Note: the PDK is modified. The flow below ran on ASAP7 with modified .lib files, in which the cells' delays, pin capacitances and power were randomly rescaled. The results are therefore not those of the original ASAP7. The other PDK files (.lef, .gds, wire RC) are unchanged.

## config.mk

```make
export PLATFORM = asap7
export DESIGN_NAME = cache_arbiter_flat
export DESIGN_NICKNAME = d
export VERILOG_FILES = /design/src/rtl/cache_arbiter_if.sv /design/src/rtl/cache_arbiter.sv /design/src/flat_wrapper.sv
export SDC_FILE = /design/constraint.sdc
export NUM_CORES = 1
export LEC_CHECK = 0
export BUFFER_PORTS_ARGS = -buffer_cell BUFx4_ASAP7_75t_R
export CORE_AREA = 3 3 45 45.2
export CORNER = WC
export DETAILED_ROUTE_END_ITERATION = 6
export DIE_AREA = 0 0 48 48.2
export PLACE_DENSITY = 0.43
export SLEW_MARGIN = 20
export SYNTH_ARGS = -nofsm -noshare
export SYNTH_HDL_FRONTEND = slang
export SYNTH_SLANG_ARGS = --single-unit
export WC_NLDM_LIB_FILES = /design/modified/asap7sc7p5t_AO_RVT_SS_nldm_211120.lib /design/modified/asap7sc7p5t_INVBUF_RVT_SS_nldm_220122.lib /design/modified/asap7sc7p5t_OA_RVT_SS_nldm_211120.lib /design/modified/asap7sc7p5t_SIMPLE_RVT_SS_nldm_211120.lib /design/modified/asap7sc7p5t_SEQ_RVT_SS_nldm_220123.lib
```

## constraint.sdc

```tcl
# times in ps, capacitances in fF
create_clock -name clk -period 520 [get_ports clk]
set_input_delay 130 -clock clk [delete_from_list [all_inputs] [get_ports clk]]
set_output_delay 130 -clock clk [all_outputs]
set_load 0.5 [all_outputs]
```

## src/rtl/cache_arbiter_if.sv

```systemverilog
// Cache/memory handshake bundle between the two caches, the arbiter and physical memory.
// The arbiter sits on the slave modport; the caches and memory model sit on the master modport.
interface cache_arbiter_if #(
  parameter int unsigned LINE_W = 256,
  parameter int unsigned ADDR_W = 32
);
  logic              icache_read;
  logic [ADDR_W-1:0] icache_address;
  logic [LINE_W-1:0] icache_rdata;
  logic              icache_resp;

  logic              dcache_read;
  logic              dcache_write;
  logic [ADDR_W-1:0] dcache_address;
  logic [LINE_W-1:0] dcache_wdata;
  logic [LINE_W-1:0] dcache_rdata;
  logic              dcache_resp;

  logic              pmem_read;
  logic              pmem_write;
  logic [ADDR_W-1:0] pmem_address;
  logic [LINE_W-1:0] pmem_wdata;
  logic [LINE_W-1:0] pmem_rdata;
  logic              pmem_resp;

  modport slave (
    input  icache_read, icache_address,
    output icache_rdata, icache_resp,
    input  dcache_read, dcache_write, dcache_address, dcache_wdata,
    output dcache_rdata, dcache_resp,
    output pmem_read, pmem_write, pmem_address, pmem_wdata,
    input  pmem_rdata, pmem_resp
  );

  modport master (
    output icache_read, icache_address,
    input  icache_rdata, icache_resp,
    output dcache_read, dcache_write, dcache_address, dcache_wdata,
    input  dcache_rdata, dcache_resp,
    input  pmem_read, pmem_write, pmem_address, pmem_wdata,
    output pmem_rdata, pmem_resp
  );
endinterface

```

## src/rtl/cache_arbiter.sv

```systemverilog
// Two-client line arbiter: I-cache and D-cache share one physical-memory port, one
// transaction at a time, alternating under contention, with a saturating contention counter.
module cache_arbiter #(
  parameter int unsigned LINE_W = 256,
  parameter int unsigned ADDR_W = 32,
  parameter int unsigned CNT_W  = 32
) (
  input  logic              clk,
  input  logic              rst,
  cache_arbiter_if.slave    bus,
  output logic [CNT_W-1:0]  conflict_count
);

  typedef enum logic [2:0] {StIdle, StServeI, StServeD, StRespI, StRespD} state_e;

  state_e            state_q;
  logic              last_d_q;
  logic              req_write_q;
  logic [ADDR_W-1:0] req_addr_q;
  logic [LINE_W-1:0] req_wdata_q;
  logic [LINE_W-1:0] line_q;
  logic [CNT_W-1:0]  conflict_q;
  logic              pmem_read_q;
  logic              pmem_write_q;
  logic              icache_resp_q;
  logic              dcache_resp_q;

  logic i_req, d_req, grant_i, grant_d;

  assign i_req   = bus.icache_read;
  assign d_req   = bus.dcache_read | bus.dcache_write;
  // On a tie, I wins unless I was the last one granted.
  assign grant_i = i_req & (~d_req | last_d_q);
  assign grant_d = d_req & ~grant_i;

  always_ff @(posedge clk) begin
    if (!rst) begin
      state_q       <= StIdle;
      last_d_q      <= 1'b1;
      req_write_q   <= 1'b0;
      req_addr_q    <= '0;
      req_wdata_q   <= '0;
      line_q        <= '0;
      conflict_q    <= '0;
      pmem_read_q   <= 1'b0;
      pmem_write_q  <= 1'b0;
      icache_resp_q <= 1'b0;
      dcache_resp_q <= 1'b0;
    end else begin
      unique case (state_q)
        StIdle: begin
          if (i_req && d_req && (conflict_q != '1)) begin
            conflict_q <= conflict_q + CNT_W'(1);
          end
          if (grant_i) begin
            state_q      <= StServeI;
            last_d_q     <= 1'b0;
            req_write_q  <= 1'b0;
            req_addr_q   <= bus.icache_address;
            pmem_read_q  <= 1'b1;
            pmem_write_q <= 1'b0;
          end else if (grant_d) begin
            // Read and write asserted together is a writeback.
            state_q      <= StServeD;
            last_d_q     <= 1'b1;
            req_write_q  <= bus.dcache_write;
            req_addr_q   <= bus.dcache_address;
            req_wdata_q  <= bus.dcache_wdata;
            pmem_read_q  <= ~bus.dcache_write;
            pmem_write_q <= bus.dcache_write;
          end
        end
        StServeI, StServeD: begin
          if (bus.pmem_resp) begin
            if (!req_write_q) begin
              line_q <= bus.pmem_rdata;
            end
            pmem_read_q  <= 1'b0;
            pmem_write_q <= 1'b0;
            if (state_q == StServeI) begin
              state_q       <= StRespI;
              icache_resp_q <= 1'b1;
            end else begin
              state_q       <= StRespD;
              dcache_resp_q <= 1'b1;
            end
          end
        end
        StRespI, StRespD: begin
          icache_resp_q <= 1'b0;
          dcache_resp_q <= 1'b0;
          state_q       <= StIdle;
        end
        default: begin
          state_q <= StIdle;
        end
      endcase
    end
  end

  assign bus.pmem_read    = pmem_read_q;
  assign bus.pmem_write   = pmem_write_q;
  assign bus.pmem_address = req_addr_q;
  assign bus.pmem_wdata   = req_wdata_q;
  assign bus.icache_resp  = icache_resp_q;
  assign bus.dcache_resp  = dcache_resp_q;
  assign bus.icache_rdata = line_q;
  assign bus.dcache_rdata = line_q;
  assign conflict_count   = conflict_q;

endmodule

```

## src/flat_wrapper.sv

```systemverilog
// flat-port wrapper written by rule: the top's interface ports become plain ports
module cache_arbiter_flat 
#(
  parameter int unsigned LINE_W = 256,
  parameter int unsigned ADDR_W = 32,
  parameter int unsigned CNT_W  = 32
)
  (clk, rst, conflict_count, bus_icache_read, bus_icache_address, bus_icache_rdata, bus_icache_resp, bus_dcache_read, bus_dcache_write, bus_dcache_address, bus_dcache_wdata, bus_dcache_rdata, bus_dcache_resp, bus_pmem_read, bus_pmem_write, bus_pmem_address, bus_pmem_wdata, bus_pmem_rdata, bus_pmem_resp);
  cache_arbiter_if #(.LINE_W(LINE_W), .ADDR_W(ADDR_W)) bus_i ();
  input  logic clk;
  input  logic rst;
  output logic [CNT_W-1:0] conflict_count;
  input wire logic [$bits(bus_i.icache_read)-1:0] bus_icache_read;
  input wire logic [$bits(bus_i.icache_address)-1:0] bus_icache_address;
  output wire logic [$bits(bus_i.icache_rdata)-1:0] bus_icache_rdata;
  output wire logic [$bits(bus_i.icache_resp)-1:0] bus_icache_resp;
  input wire logic [$bits(bus_i.dcache_read)-1:0] bus_dcache_read;
  input wire logic [$bits(bus_i.dcache_write)-1:0] bus_dcache_write;
  input wire logic [$bits(bus_i.dcache_address)-1:0] bus_dcache_address;
  input wire logic [$bits(bus_i.dcache_wdata)-1:0] bus_dcache_wdata;
  output wire logic [$bits(bus_i.dcache_rdata)-1:0] bus_dcache_rdata;
  output wire logic [$bits(bus_i.dcache_resp)-1:0] bus_dcache_resp;
  output wire logic [$bits(bus_i.pmem_read)-1:0] bus_pmem_read;
  output wire logic [$bits(bus_i.pmem_write)-1:0] bus_pmem_write;
  output wire logic [$bits(bus_i.pmem_address)-1:0] bus_pmem_address;
  output wire logic [$bits(bus_i.pmem_wdata)-1:0] bus_pmem_wdata;
  input wire logic [$bits(bus_i.pmem_rdata)-1:0] bus_pmem_rdata;
  input wire logic [$bits(bus_i.pmem_resp)-1:0] bus_pmem_resp;
  assign bus_i.icache_read = bus_icache_read;
  assign bus_i.icache_address = bus_icache_address;
  assign bus_icache_rdata = bus_i.icache_rdata;
  assign bus_icache_resp = bus_i.icache_resp;
  assign bus_i.dcache_read = bus_dcache_read;
  assign bus_i.dcache_write = bus_dcache_write;
  assign bus_i.dcache_address = bus_dcache_address;
  assign bus_i.dcache_wdata = bus_dcache_wdata;
  assign bus_dcache_rdata = bus_i.dcache_rdata;
  assign bus_dcache_resp = bus_i.dcache_resp;
  assign bus_pmem_read = bus_i.pmem_read;
  assign bus_pmem_write = bus_i.pmem_write;
  assign bus_pmem_address = bus_i.pmem_address;
  assign bus_pmem_wdata = bus_i.pmem_wdata;
  assign bus_i.pmem_rdata = bus_pmem_rdata;
  assign bus_i.pmem_resp = bus_pmem_resp;
  cache_arbiter #(.LINE_W(LINE_W), .ADDR_W(ADDR_W), .CNT_W(CNT_W)) u_core (.clk(clk), .rst(rst), .bus(bus_i), .conflict_count(conflict_count));
endmodule
```

## asap7_excerpts/config.mk

```make
# Some lines of asap7/config.mk
# The design's config.mk overrides what is set with ?=.
export DONT_USE_CELLS          = *x1p*_ASAP7* *xp*_ASAP7*
export DONT_USE_CELLS          += SDF* ICG*
export MIN_ROUTING_LAYER       ?= M2
export MIN_CLK_ROUTING_LAYER   ?= M4
export MAX_ROUTING_LAYER       ?= M7
```

## asap7_excerpts/tech.lef

```lef
# Some lines of asap7/lef/asap7_tech_1x_201209.lef
LAYER M2
  TYPE ROUTING ;
  DIRECTION HORIZONTAL ;
  WIDTH 0.018 ;
  PITCH 0.045 0.036 ;
END M2
LAYER M3
  TYPE ROUTING ;
  DIRECTION VERTICAL ;
  PITCH 0.036 ;
  WIDTH 0.018 ;
END M3
LAYER M4
  TYPE ROUTING ;
  DIRECTION HORIZONTAL ;
  PITCH 0.048 ;
  WIDTH 0.024 ;
END M4
LAYER M5
  TYPE ROUTING ;
  DIRECTION VERTICAL ;
  PITCH 0.048 ;
  WIDTH 0.024 ;
END M5
LAYER M6
  TYPE ROUTING ;
  DIRECTION HORIZONTAL ;
  PITCH 0.064 ;
  WIDTH 0.032 ;
END M6
LAYER M7
  TYPE ROUTING ;
  DIRECTION VERTICAL ;
  PITCH 0.064 ;
  WIDTH 0.032 ;
  TYPE ROUTING ;
  DIRECTION VERTICAL ;
END M7
# Some lines of asap7/lef/asap7sc7p5t_28_R_1x_220121a.lef
SITE asap7sc7p5t
  CLASS CORE ;
  SIZE 0.054 BY 0.270 ;
END asap7sc7p5t
```

## asap7_excerpts/setRC.tcl

```tcl
# Some lines of asap7/setRC.tcl
# kohm/um and fF/um, for estimates until the routed wires are extracted.
set_layer_rc -layer M2 -resistance 4.62311E-02 -capacitance 1.84542E-01
set_layer_rc -layer M3 -resistance 3.63251E-02 -capacitance 1.53955E-01
set_layer_rc -layer M4 -resistance 2.03083E-02 -capacitance 1.89434E-01
set_layer_rc -layer M5 -resistance 1.93005E-02 -capacitance 1.71593E-01
set_layer_rc -layer M6 -resistance 1.18619E-02 -capacitance 1.76146E-01
set_layer_rc -layer M7 -resistance 1.25311E-02 -capacitance 1.47030E-01
set_wire_rc -signal -resistance 3.23151E-02 -capacitance 1.73323E-01
set_wire_rc -clock -resistance 5.13971E-02 -capacitance 1.44549E-01
```

## asap7_excerpts/modified/cells.lib

```liberty
/* modified .lib (not the original values) */
/* Excerpt of the modified library that the flow read. It holds, for a selection of cell families,
   the type with the most instances after synthesis of the first run. It also covers part of the
   worst setup path after layout of the first run. Some of that path's arcs have their delay table,
   with only the index points near the path's slews and loads. Further tables are examples, with
   their first few index points only. All files have the units and conditions of the first.
   Everything else is left out. */
/* /design/modified/asap7sc7p5t_AO_RVT_SS_nldm_211120.lib (modified) */
library (asap7sc7p5t_AO_RVT_SS_nldm_211120) {
  delay_model : table_lookup;
  capacitive_load_unit (1,ff);
  leakage_power_unit : "1pW";
  time_unit : "1ps";
  voltage_unit : "1V";
  input_threshold_pct_fall : 50;
  input_threshold_pct_rise : 50;
  nom_voltage : 0.63;
  output_threshold_pct_fall : 50;
  output_threshold_pct_rise : 50;
  slew_lower_threshold_pct_fall : 10;
  slew_lower_threshold_pct_rise : 10;
  slew_upper_threshold_pct_fall : 90;
  slew_upper_threshold_pct_rise : 90;
  lu_table_template (delay_template_7x7_x1) {
    variable_1 : input_net_transition;
    variable_2 : total_output_net_capacitance;
  }
  cell (AO21x1_ASAP7_75t_R) {
    area : 0.08748;
    leakage_power () {
      value : 1228.59;
    }
    pin (Y) {
      direction : output;
      function : "(A1 * A2) + (B)";
      max_capacitance : 46.08;
      timing () {
        related_pin : "A1";
        timing_sense : positive_unate;
        timing_type : combinational;
        cell_rise (delay_template_7x7_x1) {
          index_1 ("5, 10");
          index_2 ("0.72, 1.44");
          values ( \
            "20.1149, 24.3952", \
            "21.1443, 25.4271" \
          );
        }
      }
    }
    pin (A1) {
      direction : input;
      capacitance : 0.663713;
      rise_capacitance : 0.663713;
      fall_capacitance : 0.654107;
    }
    pin (A2) {
      direction : input;
      capacitance : 0.681445;
      rise_capacitance : 0.681138;
      fall_capacitance : 0.681445;
    }
    pin (B) {
      direction : input;
      capacitance : 0.682592;
      rise_capacitance : 0.67769;
      fall_capacitance : 0.682592;
    }
  }
}
/* /design/modified/asap7sc7p5t_INVBUF_RVT_SS_nldm_220122.lib (modified) */
library (asap7sc7p5t_INVBUF_RVT_SS_nldm_211120) {
  lu_table_template (delay_template_7x7_x1) {
    variable_1 : input_net_transition;
    variable_2 : total_output_net_capacitance;
  }
  power_lut_template (power_template_7x7_x1) {
    variable_1 : input_transition_time;
    variable_2 : total_output_net_capacitance;
  }
  cell (BUFx2_ASAP7_75t_R) {
    area : 0.0729;
    leakage_power () {
      value : 2131.07;
    }
    pin (Y) {
      direction : output;
      function : "A";
      max_capacitance : 92.16;
      internal_power () {
        related_pin : "A";
        rise_power (power_template_7x7_x1) {
          index_1 ("5, 10");
          index_2 ("1.44, 2.88, 5.76");
          values ( \
            "0.197185, 0.206166, 0.213195", \
            "0.194459, 0.203139, 0.210243" \
          );
        }
      }
    }
    pin (A) {
      direction : input;
      capacitance : 0.71923;
      rise_capacitance : 0.71923;
      fall_capacitance : 0.719052;
    }
  }
  cell (BUFx4_ASAP7_75t_R) {
    area : 0.10206;
    pin (Y) {
      direction : output;
      function : "A";
      max_capacitance : 184.32;
      timing () {
        related_pin : "A";
        timing_sense : positive_unate;
        timing_type : combinational;
        cell_rise (delay_template_7x7_x1) {
          index_1 ("80, 160, 320");
          index_2 ("2.88, 5.76, 11.52");
          values ( \
            "60.4059, 66.534, 76.9338", \
            "79.1193, 85.7175, 96.3582", \
            "104.855, 112.15, 123.625" \
          );
        }
      }
    }
    pin (A) {
      direction : input;
      capacitance : 0.726167;
      rise_capacitance : 0.726167;
      fall_capacitance : 0.725102;
    }
  }
  cell (INVx1_ASAP7_75t_R) {
    area : 0.04374;
    leakage_power () {
      value : 622.299;
    }
    pin (Y) {
      direction : output;
      function : "!A";
      max_capacitance : 46.08;
      timing () {
        related_pin : "A";
        timing_sense : negative_unate;
        timing_type : combinational;
        cell_rise (delay_template_7x7_x1) {
          index_1 ("20, 40, 80");
          index_2 ("2.88, 5.76, 11.52");
          values ( \
            "26.384, 42.9331, 76.0371", \
            "33.2152, 49.8121, 82.8156", \
            "44.9316, 63.4847, 96.5907" \
          );
        }
      }
    }
    pin (A) {
      direction : input;
      capacitance : 0.763971;
      rise_capacitance : 0.763971;
      fall_capacitance : 0.763108;
    }
  }
}
/* /design/modified/asap7sc7p5t_OA_RVT_SS_nldm_211120.lib (modified) */
library (asap7sc7p5t_OA_RVT_SS_nldm_211120) {
  lu_table_template (delay_template_7x7_x1) {
    variable_1 : input_net_transition;
    variable_2 : total_output_net_capacitance;
  }
  power_lut_template (power_template_7x7_x1) {
    variable_1 : input_transition_time;
    variable_2 : total_output_net_capacitance;
  }
  cell (OA211x2_ASAP7_75t_R) {
    area : 0.11664;
    leakage_power () {
      value : 1346.83;
    }
    pin (Y) {
      direction : output;
      function : "(A1 * B * C) + (A2 * B * C)";
      max_capacitance : 92.16;
      timing () {
        related_pin : "A1";
        timing_sense : positive_unate;
        timing_type : combinational;
        cell_rise (delay_template_7x7_x1) {
          index_1 ("5, 10");
          index_2 ("1.44, 2.88");
          values ( \
            "33.6722, 39.479", \
            "34.907, 40.6996" \
          );
        }
      }
      internal_power () {
        related_pin : "C";
        when : "(!A1 * A2 * B)";
        rise_power (power_template_7x7_x1) {
          index_1 ("5, 10");
          index_2 ("1.44, 2.88, 5.76");
          values ( \
            "0.122573, 0.125786, 0.130353", \
            "0.121997, 0.125219, 0.129828" \
          );
        }
      }
    }
    pin (A1) {
      direction : input;
      capacitance : 0.511345;
      rise_capacitance : 0.508561;
      fall_capacitance : 0.511345;
    }
    pin (A2) {
      direction : input;
      capacitance : 0.543985;
      rise_capacitance : 0.543985;
      fall_capacitance : 0.543477;
    }
    pin (B) {
      direction : input;
      capacitance : 0.412384;
      rise_capacitance : 0.412384;
      fall_capacitance : 0.406727;
    }
    pin (C) {
      direction : input;
      capacitance : 0.423926;
      rise_capacitance : 0.423926;
      fall_capacitance : 0.416144;
    }
  }
}
/* /design/modified/asap7sc7p5t_SIMPLE_RVT_SS_nldm_211120.lib (modified) */
library (asap7sc7p5t_SIMPLE_RVT_SS_nldm_211120) {
  lu_table_template (delay_template_7x7_x1) {
    variable_1 : input_net_transition;
    variable_2 : total_output_net_capacitance;
  }
  cell (AND2x2_ASAP7_75t_R) {
    area : 0.08748;
    leakage_power () {
      value : 1490.58;
    }
    pin (Y) {
      direction : output;
      function : "(A * B)";
      max_capacitance : 92.16;
      timing () {
        related_pin : "A";
        timing_sense : positive_unate;
        timing_type : combinational;
        cell_rise (delay_template_7x7_x1) {
          index_1 ("5, 10");
          index_2 ("1.44, 2.88, 5.76");
          values ( \
            "30.8814, 37.0735, 47.9796", \
            "32.4376, 38.6267, 49.5404" \
          );
        }
      }
    }
    pin (A) {
      direction : input;
      capacitance : 0.451971;
      rise_capacitance : 0.451971;
      fall_capacitance : 0.441526;
    }
    pin (B) {
      direction : input;
      capacitance : 0.495292;
      rise_capacitance : 0.494787;
      fall_capacitance : 0.495292;
    }
  }
  cell (NAND2x1_ASAP7_75t_R) {
    area : 0.08748;
    leakage_power () {
      value : 1030.1;
    }
    pin (Y) {
      direction : output;
      function : "(!A) + (!B)";
      max_capacitance : 46.08;
      timing () {
        related_pin : "A";
        timing_sense : negative_unate;
        timing_type : combinational;
        cell_rise (delay_template_7x7_x1) {
          index_1 ("5, 10, 20");
          index_2 ("0.72, 1.44");
          values ( \
            "13.2847, 17.497", \
            "14.7439, 18.9924", \
            "17.8835, 22.1063" \
          );
        }
      }
    }
    pin (A) {
      direction : input;
      capacitance : 1.22087;
      rise_capacitance : 1.22087;
      fall_capacitance : 1.17799;
    }
    pin (B) {
      direction : input;
      capacitance : 1.22027;
      rise_capacitance : 1.22014;
      fall_capacitance : 1.22027;
    }
  }
  cell (NOR2x1_ASAP7_75t_R) {
    area : 0.08748;
    leakage_power () {
      value : 1054.97;
    }
    pin (Y) {
      direction : output;
      function : "(!A * !B)";
      max_capacitance : 46.08;
      timing () {
        related_pin : "A";
        timing_sense : negative_unate;
        timing_type : combinational;
        cell_rise (delay_template_7x7_x1) {
          index_1 ("5, 10");
          index_2 ("0.72, 1.44");
          values ( \
            "11.4347, 15.2477", \
            "12.773, 16.6143" \
          );
        }
      }
    }
    pin (A) {
      direction : input;
      capacitance : 1.33509;
      rise_capacitance : 1.29659;
      fall_capacitance : 1.33509;
    }
    pin (B) {
      direction : input;
      capacitance : 1.35703;
      rise_capacitance : 1.35703;
      fall_capacitance : 1.35458;
    }
  }
  cell (OR3x1_ASAP7_75t_R) {
    area : 0.08748;
    leakage_power () {
      value : 1442.09;
    }
    pin (Y) {
      direction : output;
      function : "(A) + (B) + (C)";
      max_capacitance : 46.08;
      timing () {
        related_pin : "A";
        timing_sense : positive_unate;
        timing_type : combinational;
        cell_rise (delay_template_7x7_x1) {
          index_1 ("5, 10");
          index_2 ("0.72, 1.44, 2.88");
          values ( \
            "16.7482, 20.9911, 29.1214", \
            "18.2665, 22.5303, 30.6989" \
          );
        }
      }
    }
    pin (A) {
      direction : input;
      capacitance : 0.538195;
      rise_capacitance : 0.538195;
      fall_capacitance : 0.53747;
    }
    pin (B) {
      direction : input;
      capacitance : 0.500685;
      rise_capacitance : 0.494223;
      fall_capacitance : 0.500685;
    }
    pin (C) {
      direction : input;
      capacitance : 0.501196;
      rise_capacitance : 0.49244;
      fall_capacitance : 0.501196;
    }
  }
  cell (XOR2x2_ASAP7_75t_R) {
    area : 0.16038;
    leakage_power () {
      value : 3126.95;
    }
    pin (Y) {
      direction : output;
      function : "(A * !B) + (!A * B)";
      max_capacitance : 92.16;
      timing () {
        related_pin : "A";
        timing_sense : positive_unate;
        timing_type : combinational;
        when : "!B";
        cell_rise (delay_template_7x7_x1) {
          index_1 ("5, 10");
          index_2 ("1.44, 2.88");
          values ( \
            "37.904, 44.91", \
            "39.5754, 46.5664" \
          );
        }
      }
    }
    pin (A) {
      direction : input;
      capacitance : 0.915035;
      rise_capacitance : 0.846188;
      fall_capacitance : 0.915035;
    }
    pin (B) {
      direction : input;
      capacitance : 0.973248;
      rise_capacitance : 0.973248;
      fall_capacitance : 0.964604;
    }
  }
}
/* /design/modified/asap7sc7p5t_SEQ_RVT_SS_nldm_220123.lib (modified) */
library (asap7sc7p5t_SEQ_RVT_SS_nldm_220123) {
  lu_table_template (delay_template_7x7) {
    variable_1 : input_net_transition;
    variable_2 : total_output_net_capacitance;
  }
  power_lut_template (passive_power_template_7x1) {
    variable_1 : input_transition_time;
  }
  cell (DFFHQNx1_ASAP7_75t_R) {
    area : 0.2916;
    leakage_power () {
      value : 2109.32;
    }
    pin (QN) {
      direction : output;
      function : "IQN";
      max_capacitance : 46.08;
      timing () {
        related_pin : "CLK";
        timing_sense : non_unate;
        timing_type : rising_edge;
        cell_fall (delay_template_7x7) {
          index_1 ("10, 20, 40");
          index_2 ("0.72, 1.44, 2.88");
          values ( \
            "70.0486, 78.2695, 91.2296", \
            "73.6312, 81.8521, 94.8028", \
            "80.3945, 88.6114, 101.565" \
          );
        }
      }
    }
    pin (CLK) {
      direction : input;
      capacitance : 0.585096;
      rise_capacitance : 0.585003;
      fall_capacitance : 0.585096;
      internal_power () {
        when : "(!D * !QN)";
        fall_power (passive_power_template_7x1) {
          index_1 ("5, 10");
          values ( \
            "0.555101, 0.552515" \
          );
        }
      }
    }
    pin (D) {
      direction : input;
      capacitance : 0.687391;
      rise_capacitance : 0.687391;
      fall_capacitance : 0.679441;
    }
    ff (IQN,IQNN) {
      clocked_on : "CLK";
      next_state : "!D";
    }
  }
}
```

The following results are with the modified .lib, not the original.
# The excerpt's cells in the synthesized netlist of the first run
[synth_cells_by_type] lib_cell="INVx1" count=588 total_area_um2=25.719
[synth_cells_by_type] lib_cell="DFFHQNx1" count=585 total_area_um2=170.586
[synth_cells_by_type] lib_cell="OA211x2" count=561 total_area_um2=65.435
[synth_cells_by_type] lib_cell="BUFx2" count=460 total_area_um2=33.534
[synth_cells_by_type] lib_cell="AO21x1" count=268 total_area_um2=23.445
[synth_cells_by_type] lib_cell="NAND2x1" count=261 total_area_um2=22.832
[synth_cells_by_type] lib_cell="AND2x2" count=68 total_area_um2=5.949
[synth_cells_by_type] lib_cell="OR3x1" count=57 total_area_um2=4.986
[synth_cells_by_type] lib_cell="NOR2x1" count=9 total_area_um2=0.787
[synth_cells_by_type] lib_cell="XOR2x2" count=1 total_area_um2=0.160
[synth_cells_by_type] lib_cell="types not in the excerpt (21)" count=127 total_area_um2=14.667
[synth_cells_by_type] lib_cell="total" count=2985 total_area_um2=368.101

# Worst setup path after layout of the first run, arc by arc
# With extracted wires. A load is pins plus wire; the timer also models wire resistance, so a delay can differ from the table's value at that load.
[layout_launch] path_kind="reg-to-output" launch_clk_at_ps=177.7
[layout_arcs] lib_cell="DFFHQNx1" arc="CLK->QN" edges="rise->fall" wire_delay_in_ps=0.0 input_slew_ps=30.7 fanout=1 load_cap_fF=0.80 arc_delay_ps=78.1
[layout_arcs] lib_cell="INVx1" arc="A->Y" edges="fall->rise" wire_delay_in_ps=0.0 input_slew_ps=30.7 fanout=3 load_cap_fF=6.88 arc_delay_ps=51.4
[layout_arcs] lib_cell="BUFx4" arc="A->Y" edges="rise->rise" wire_delay_in_ps=4.0 input_slew_ps=98.1 fanout=1 load_cap_fF=1.04 arc_delay_ps=60.6
[layout_path_end] arrival_time_ps=372.0 t_required_ps=390.0 slack_ps=18.0

The following results are with the modified .lib, not the original.
==> results.json, run 1 <==
{
  "cts_sinks": 585,
  "grt_pass1_vias": 31400,
  "drv_slew": 0,
  "syn_area_um2": 368,
  "drtIter0Drc": 592,
  "area_growth_pct": 52.6,
  "yosysTopAreaCell": "DFFHQNx1",
  "vias_per_cell": 7.03,
  "p_int_uw": 3800,
  "die-area_um2": 2310,
  "critPathArrivalTime_ps": 372,
  "synth-warning-count": 1,
  "period_needed_ps": 502,
  "synth_top_cell_area_share": 0.463,
  "fmax_mhz": 1990,
  "clockPowerShare": 0.198,
  "dpl_cell_area_um2": 501,
  "min_period_over_period": 0.965,
  "ys_seq_area_frac": 0.463,
  "required_ps": 390,
  "async_reset_ff_frac": 0,
  "ys_ff_latch": 585,
  "postSynthNetCount": 3567,
  "dpl.hpwl_um": 17800,
  "dp_slack_ps": 16.3,
  "crit_path_max_fanout": 3,
  "clk_latency_ps": 177,
  "finClkSkew_ps": 20.9,
  "rsz0062_at_grt": "no",
  "start_util": 0.210,
  "leakagePower_uw": 8.17,
  "setup_viol": 0,
  "criticalPathCategory": "flip-flop to output pin",
  "synthTopCellsByArea": "DFFHQNx1 46%, OA211x2 18%, BUFx2 9.1%",
  "tightestPinTransition_ps": 267,
  "grt_max_degree": 111,
  "finish.instance_area_um2": 562,
  "slew_headroom": 0.166,
  "r2r_slack_ps": 26,
  "first_pass_iters": 7,
  "postRouteWirelength_um": 21200,
  "remaining_drc_errors": 0,
  "layout-drive-gt1-share": 0.617,
  "cap_violations": 0,
  "hold_viol": 0,
  "clk_pin_slew_worst_paths_ps": 31,
  "cpPeakStageDelay_ps": 78,
  "final.setup.worst_slack_ps": 18.0,
  "grt-busiest-layer": "M2",
  "root_buffer": "BUFx8",
  "antennaDiodeCount": 0,
  "use_m2": 0.207,
  "synth.distinct_cells": 31,
  "die_h_um": 48.2,
  "synth_area_per_cell_um2": 0.123,
  "p_per_area_nw_per_um2": 9540,
  "layout_commonest_cell": "BUFx4",
  "gp_congestion": 0.586,
  "grt_overflow": 0,
  "num_vias": 35900,
  "slowest_stage": "DFFHQNx1",
  "reg2regPathDepth": 7,
  "power_frac_seq": 0.360,
  "cts_tree": "done",
  "hold_start": "bus_pmem_rdata[100]",
  "holdPathStages": 2,
  "grt_pass1_wl_um": 27300,
  "crit_path_end_kind": "output pin",
  "avgRoutedWirePerCell_um": 4.15,
  "holdCritPathClass": "primary input to flip-flop",
  "antenna_left": 0,
  "r2r_start": "u_core.conflict_count[7]",
  "die_w_um": 48,
  "ioPinCount": 1418,
  "path_cells": "INVx1 -> BUFx4",
  "core_um2": 1760,
  "numCtsBuffers": 31,
  "sw_frac_of_total": 0.290,
  "use_m4": 0.0843,
  "netSwitchingPower_uw": 1560,
  "vdd_drop_max_uv": 3120,
  "final_cell_mix": "1408 x BUFx4, 678 x BUFx2, 585 x DFFHQNx1",
  "syn_inst": 2985,
  "nNetsFinal": 5277,
  "numPortBuffers": 1417,
  "num_rows": 155,
  "cts_max_level": 1,
  "start_kind": "flip-flop",
  "reg2reg_to": "u_core.conflict_count[4]",
  "whs_endpoint": "u_core.bus.dcache_rdata[100]",
  "ys.flop_type": "DFFHQNx1",
  "clockBufferDepth": 3,
  "combinationalPowerShare": 0.442,
  "grt_util_m3": 0.178,
  "grt_usage": 0.103,
  "status": "complete, no violations"
}
[synthesized netlist by cell type, drive strengths merged, types with 7 or more instances]
cell type and instances:
INV 588, OR4 15, OA211 561, DFFHQN 585, OR5 8, NAND2 261, OR3 57, NOR3 7
AND2 68, NOR2 9, OA21 10, AO21 268, OAI21 18, BUF 489, AND3 10
[cell families after synthesis]
logic type / after synthesis / share of synthesized area
buf+inv: 1077 / 0.169
simple gates: 450 / 0.111
xor+xnor: 1 / 0.000436
compound gates: 872 / 0.257
flops: 585 / 0.463
[sequential cells by signal, summed over array words and instances (netlist names)]
| register | count |
|---|---|
| u_core.bus.icache_resp | 1 |
| u_core.last_d_q | 1 |
| u_core.req_write_q | 1 |
| u_core.bus.dcache_resp | 1 |
| u_core.conflict_count | 32 |
| u_core.bus.pmem_address | 32 |
| u_core.bus.pmem_read | 1 |
| u_core.bus.pmem_write | 1 |
| u_core.state_q | 3 |
| u_core.bus.pmem_wdata | 256 |
| u_core.bus.dcache_rdata | 256 |
[worst max path at each step]
stage,start,end,cells after the start
4_1_cts,u_core.bus.dcache_rdata[21],bus_icache_rdata[21],2
3_3_place_gp,bus_dcache_write,u_core.bus.pmem_wdata[147],8
3_5_place_dp,bus_dcache_write,u_core.bus.pmem_wdata[135],8
5_1_grt,u_core.bus.dcache_rdata[238],bus_dcache_rdata[238],2
6_report,u_core.bus.dcache_rdata[238],bus_dcache_rdata[238],2
2_1_floorplan,u_core.conflict_count[22],u_core.conflict_count[28],8
[timing repair]
item / 4_1_cts / 5_1_grt
endpoints found under the hold margin: 511 / 0
hold buffers: 621 / 0
resized for setup: 40 / 16
setup endpoints to repair: 60 / 31
setup buffers: 10 / 6
[power groups by stage]
| stage | Clock (µW) | Combinational, µW | Sequential [µW] |
|---|---|---|---|
| floorplan | 0 | 1210 | 1960 |
| detailed placement | 0 | 2290 | 1980 |
| finish | 1060 | 2370 | 1930 |
| CTS | 1080 | 2400 | 1930 |
| global placement | 0 | 2280 | 1980 |
| global route | 1110 | 2480 | 1940 |
[routing by layer]
| metal | wire length (µm) | part of all wire |
|---|---|---|
| M7 | 0 | 0 |
| M6 | 0 | 0 |
| M5 | 1690 | 0.080 |
| M4 | 3510 | 0.17 |
| M3 | 8430 | 0.40 |
| M2 | 7550 | 0.36 |
[worst max-delay path: cells and delay by family, from the launching register on]
family,cells,cell delay (ps)
buffers and inverters,2,112
DFF,1,78
[per-stage QoR]
| step | cells | util | total power (µW) | hold WS, ps | setup TNS [ps] |
|---|---|---|---|---|---|
| after floorplan | 2985 | - | 3170 | 78.7 | 0 |
| after global placement | 4415 | 0.285 | 4260 | 86.5 | 0 |
| after detailed placement | 4415 | 0.285 | 4260 | 84.8 | 0 |
| after CTS | 5100 | 0.319 | 5410 | 0.0137 | -3.19 |
| after global routing | 5106 | 0.320 | 5530 | 3.05 | 0 |
| final | 5106 | 0.320 | 5360 | 16.6 | 0 |
[cell type report]
cell class,instances,area (µm²)
fill,8275,1190
timing repair buffer,2166,205
sequential,585,171
multi-input combinational,1323,135
inverter,588,26.2
clock buffer,48,12.2
tap,388,11.3
clock inverter,8,1.18
Power figures use the tool's default switching activity.
==> run 2, diff against run 1 <==
CORE_AREA = 1 1 46.9 47.1   (was 3 3 45 45.2)
DIE_AREA = 0 0 47.9 48.1   (was 0 0 48 48.2)
PLACE_DENSITY = 0.38   (was 0.43)
The following results are with the modified .lib, not the original.
==> results.json, run 2 (synthesis gave the netlist of run 1 again) <==
{
  "grt_pass1_wl_um": 24100,
  "cpPeakStageDelay_ps": 96,
  "dp_slack_ps": -3.96,
  "postCtsSetupBuffers": 0,
  "hold_viol": 0,
  "path_cells": "OR5x1 -> OR5x1 -> OR3x1 -> BUFx6f -> AO21x1 -> OA211x2",
  "period_needed_ps": 497,
  "start_kind": "flip-flop",
  "setup_viol": 0,
  "core_um2": 2100,
  "num_rows": 170,
  "finClkSkew_ps": 14.5,
  "cts_tree": "done",
  "clk_pin_slew_worst_paths_ps": 34,
  "grt_pass1_vias": 28200,
  "postRouteWirelength_um": 18600,
  "antenna_left": 0,
  "layout-drive-gt1-share": 0.549,
  "holdCritPathClass": "primary input to flip-flop",
  "ioPinCount": 1418,
  "dpl.hpwl_um": 15200,
  "gp_congestion": 0.603,
  "wirelength_m2_um": 6820,
  "tightestPinTransition_ps": 234,
  "required_ps": 643,
  "routed-wl-m3_um": 6610,
  "first_pass_iters": 4,
  "multi_input_area_um2": 135,
  "clockBufferDepth": 3,
  "rsz0062_at_grt": "no",
  "start_util": 0.175,
  "clk_latency_ps": 134,
  "crit_path_end_kind": "flip-flop",
  "numPortBuffers": 1417,
  "numCtsBuffers": 35,
  "path_common_cell": "OR5x1",
  "final_cell_mix": "1416 x BUFx4, 588 x INVx1, 585 x DFFHQNx1",
  "p_per_area_nw_per_um2": 10600,
  "cap_violations": 0,
  "die_w_um": 47.9,
  "final-seq-area_um2": 171,
  "drv_slew": 0,
  "drtIter0Drc": 622,
  "final.setup.worst_slack_ps": 23.2,
  "cts_sinks": 585,
  "cts.repair.resized": 0,
  "num_vias": 31800,
  "nFillCells": 9247,
  "die_h_um": 48.1,
  "antennaDiodeCount": 0,
  "avgRoutedWirePerCell_um": 4.11,
  "grt_max_degree": 101,
  "area_growth_pct": 42.2,
  "critPathArrivalTime_ps": 620,
  "grt_overflow": 0,
  "wl_m4_um": 3290,
  "vdd_drop_max_uv": 3730,
  "crit_path_max_fanout": 9,
  "vias_per_cell": 7.04,
  "fmax_mhz": 2010,
  "grt_usage": 0.0923,
  "min_period_over_period": 0.955,
  "slowest_stage": "OR3x1",
  "criticalPathCategory": "flip-flop to flip-flop",
  "root_buffer": "BUFx16f",
  "tns_ps": 0,
  "nNetsFinal": 4650,
  "cts_max_level": 2,
  "die-area_um2": 2300,
  "status": "complete, no violations",
  "leakagePower_uw": 7.64,
  "remaining_drc_errors": 0,
  "holdBufCountCts": 0,
  "layout_commonest_cell": "BUFx4",
  "slew_headroom": 0.269
}
[run 2: cell types whose count changed in the layout (fill, tap and decap cells not counted), moves of 4 or more]
cell	delta
BUFx2	-617
BUFx5	-4
INVx2	-36
INVx1	+36
BUFx3	-20
BUFx4	+8
BUFx4f	-8
BUFx10	+5
BUFx24	+32
BUFx16f	-23
BUFx8	-6
BUFx6f	+4
[run 2: worst paths after layout]
| check | from | end | slack [ps] | depth (start not counted) |
|---|---|---|---|---|
| setup / recovery | u_core.conflict_count[17] | u_core.conflict_count[0] | 23 | 6 |
| hold / removal | bus_pmem_rdata[211] | u_core.bus.dcache_rdata[211] | 47 | 2 |
| setup reg to reg | u_core.conflict_count[17] | u_core.conflict_count[0] | 23 | 6 |
| hold reg to reg | u_core.conflict_count[31] | u_core.conflict_count[31] | 87 | 1 |
[run 2: worst max-delay path, delay by kind of cell, from the launching register on]
family / cells / cell delay (ps)
DFF: 1 / 84
buffers and inverters: 1 / 59
and+or+nand+nor: 3 / 265
AOI/OAI and AO/OA: 2 / 75
[run 2: layout make-up]
| class | instances | share of cell area |
|---|---|---|
| Tap cell | 426 | 0.0237 |
| Inverter | 588 | 0.0491 |
| Clock inverter | 10 | 0.00365 |
| Sequential cell | 585 | 0.326 |
| Clock buffer | 51 | 0.0338 |
| Timing Repair Buffer | 1535 | 0.305 |
| Multi-Input combinational cell | 1323 | 0.259 |
[run 2: through the flow]
step,util,cell area [µm²],hold slack [ps],total power (µW),cells
after detailed placement,0.239,502,86.0,4220,4453
after global routing,0.249,523,31.8,5740,4518
after global placement,0.239,502,85.7,4220,4453
after CTS,0.248,522,25.6,5590,4514
final,0.249,523,47.2,5560,4518
after floorplan,-,368,78.7,3170,2985
[run 2: routing by layer]
metal	GRT usage	part of all wire	vias up
M4	0.0868	0.18	907
M3	0.139	0.36	2483
M5	0.0506	0.097	12
M6	0.000769	0.0012	2
M2	0.189	0.37	16700
M1	-	-	11700
M7	0	0.00022	-
[run 2: power breakdown]
| part | switching, µW | total, µW | internal (µW) |
|---|---|---|---|
| clock | 516 | 1400 | 879 |
| sequential | 132 | 1930 | 1790 |
| combinational | 863 | 2240 | 1370 |
| total | 1510 | 5560 | 4040 |
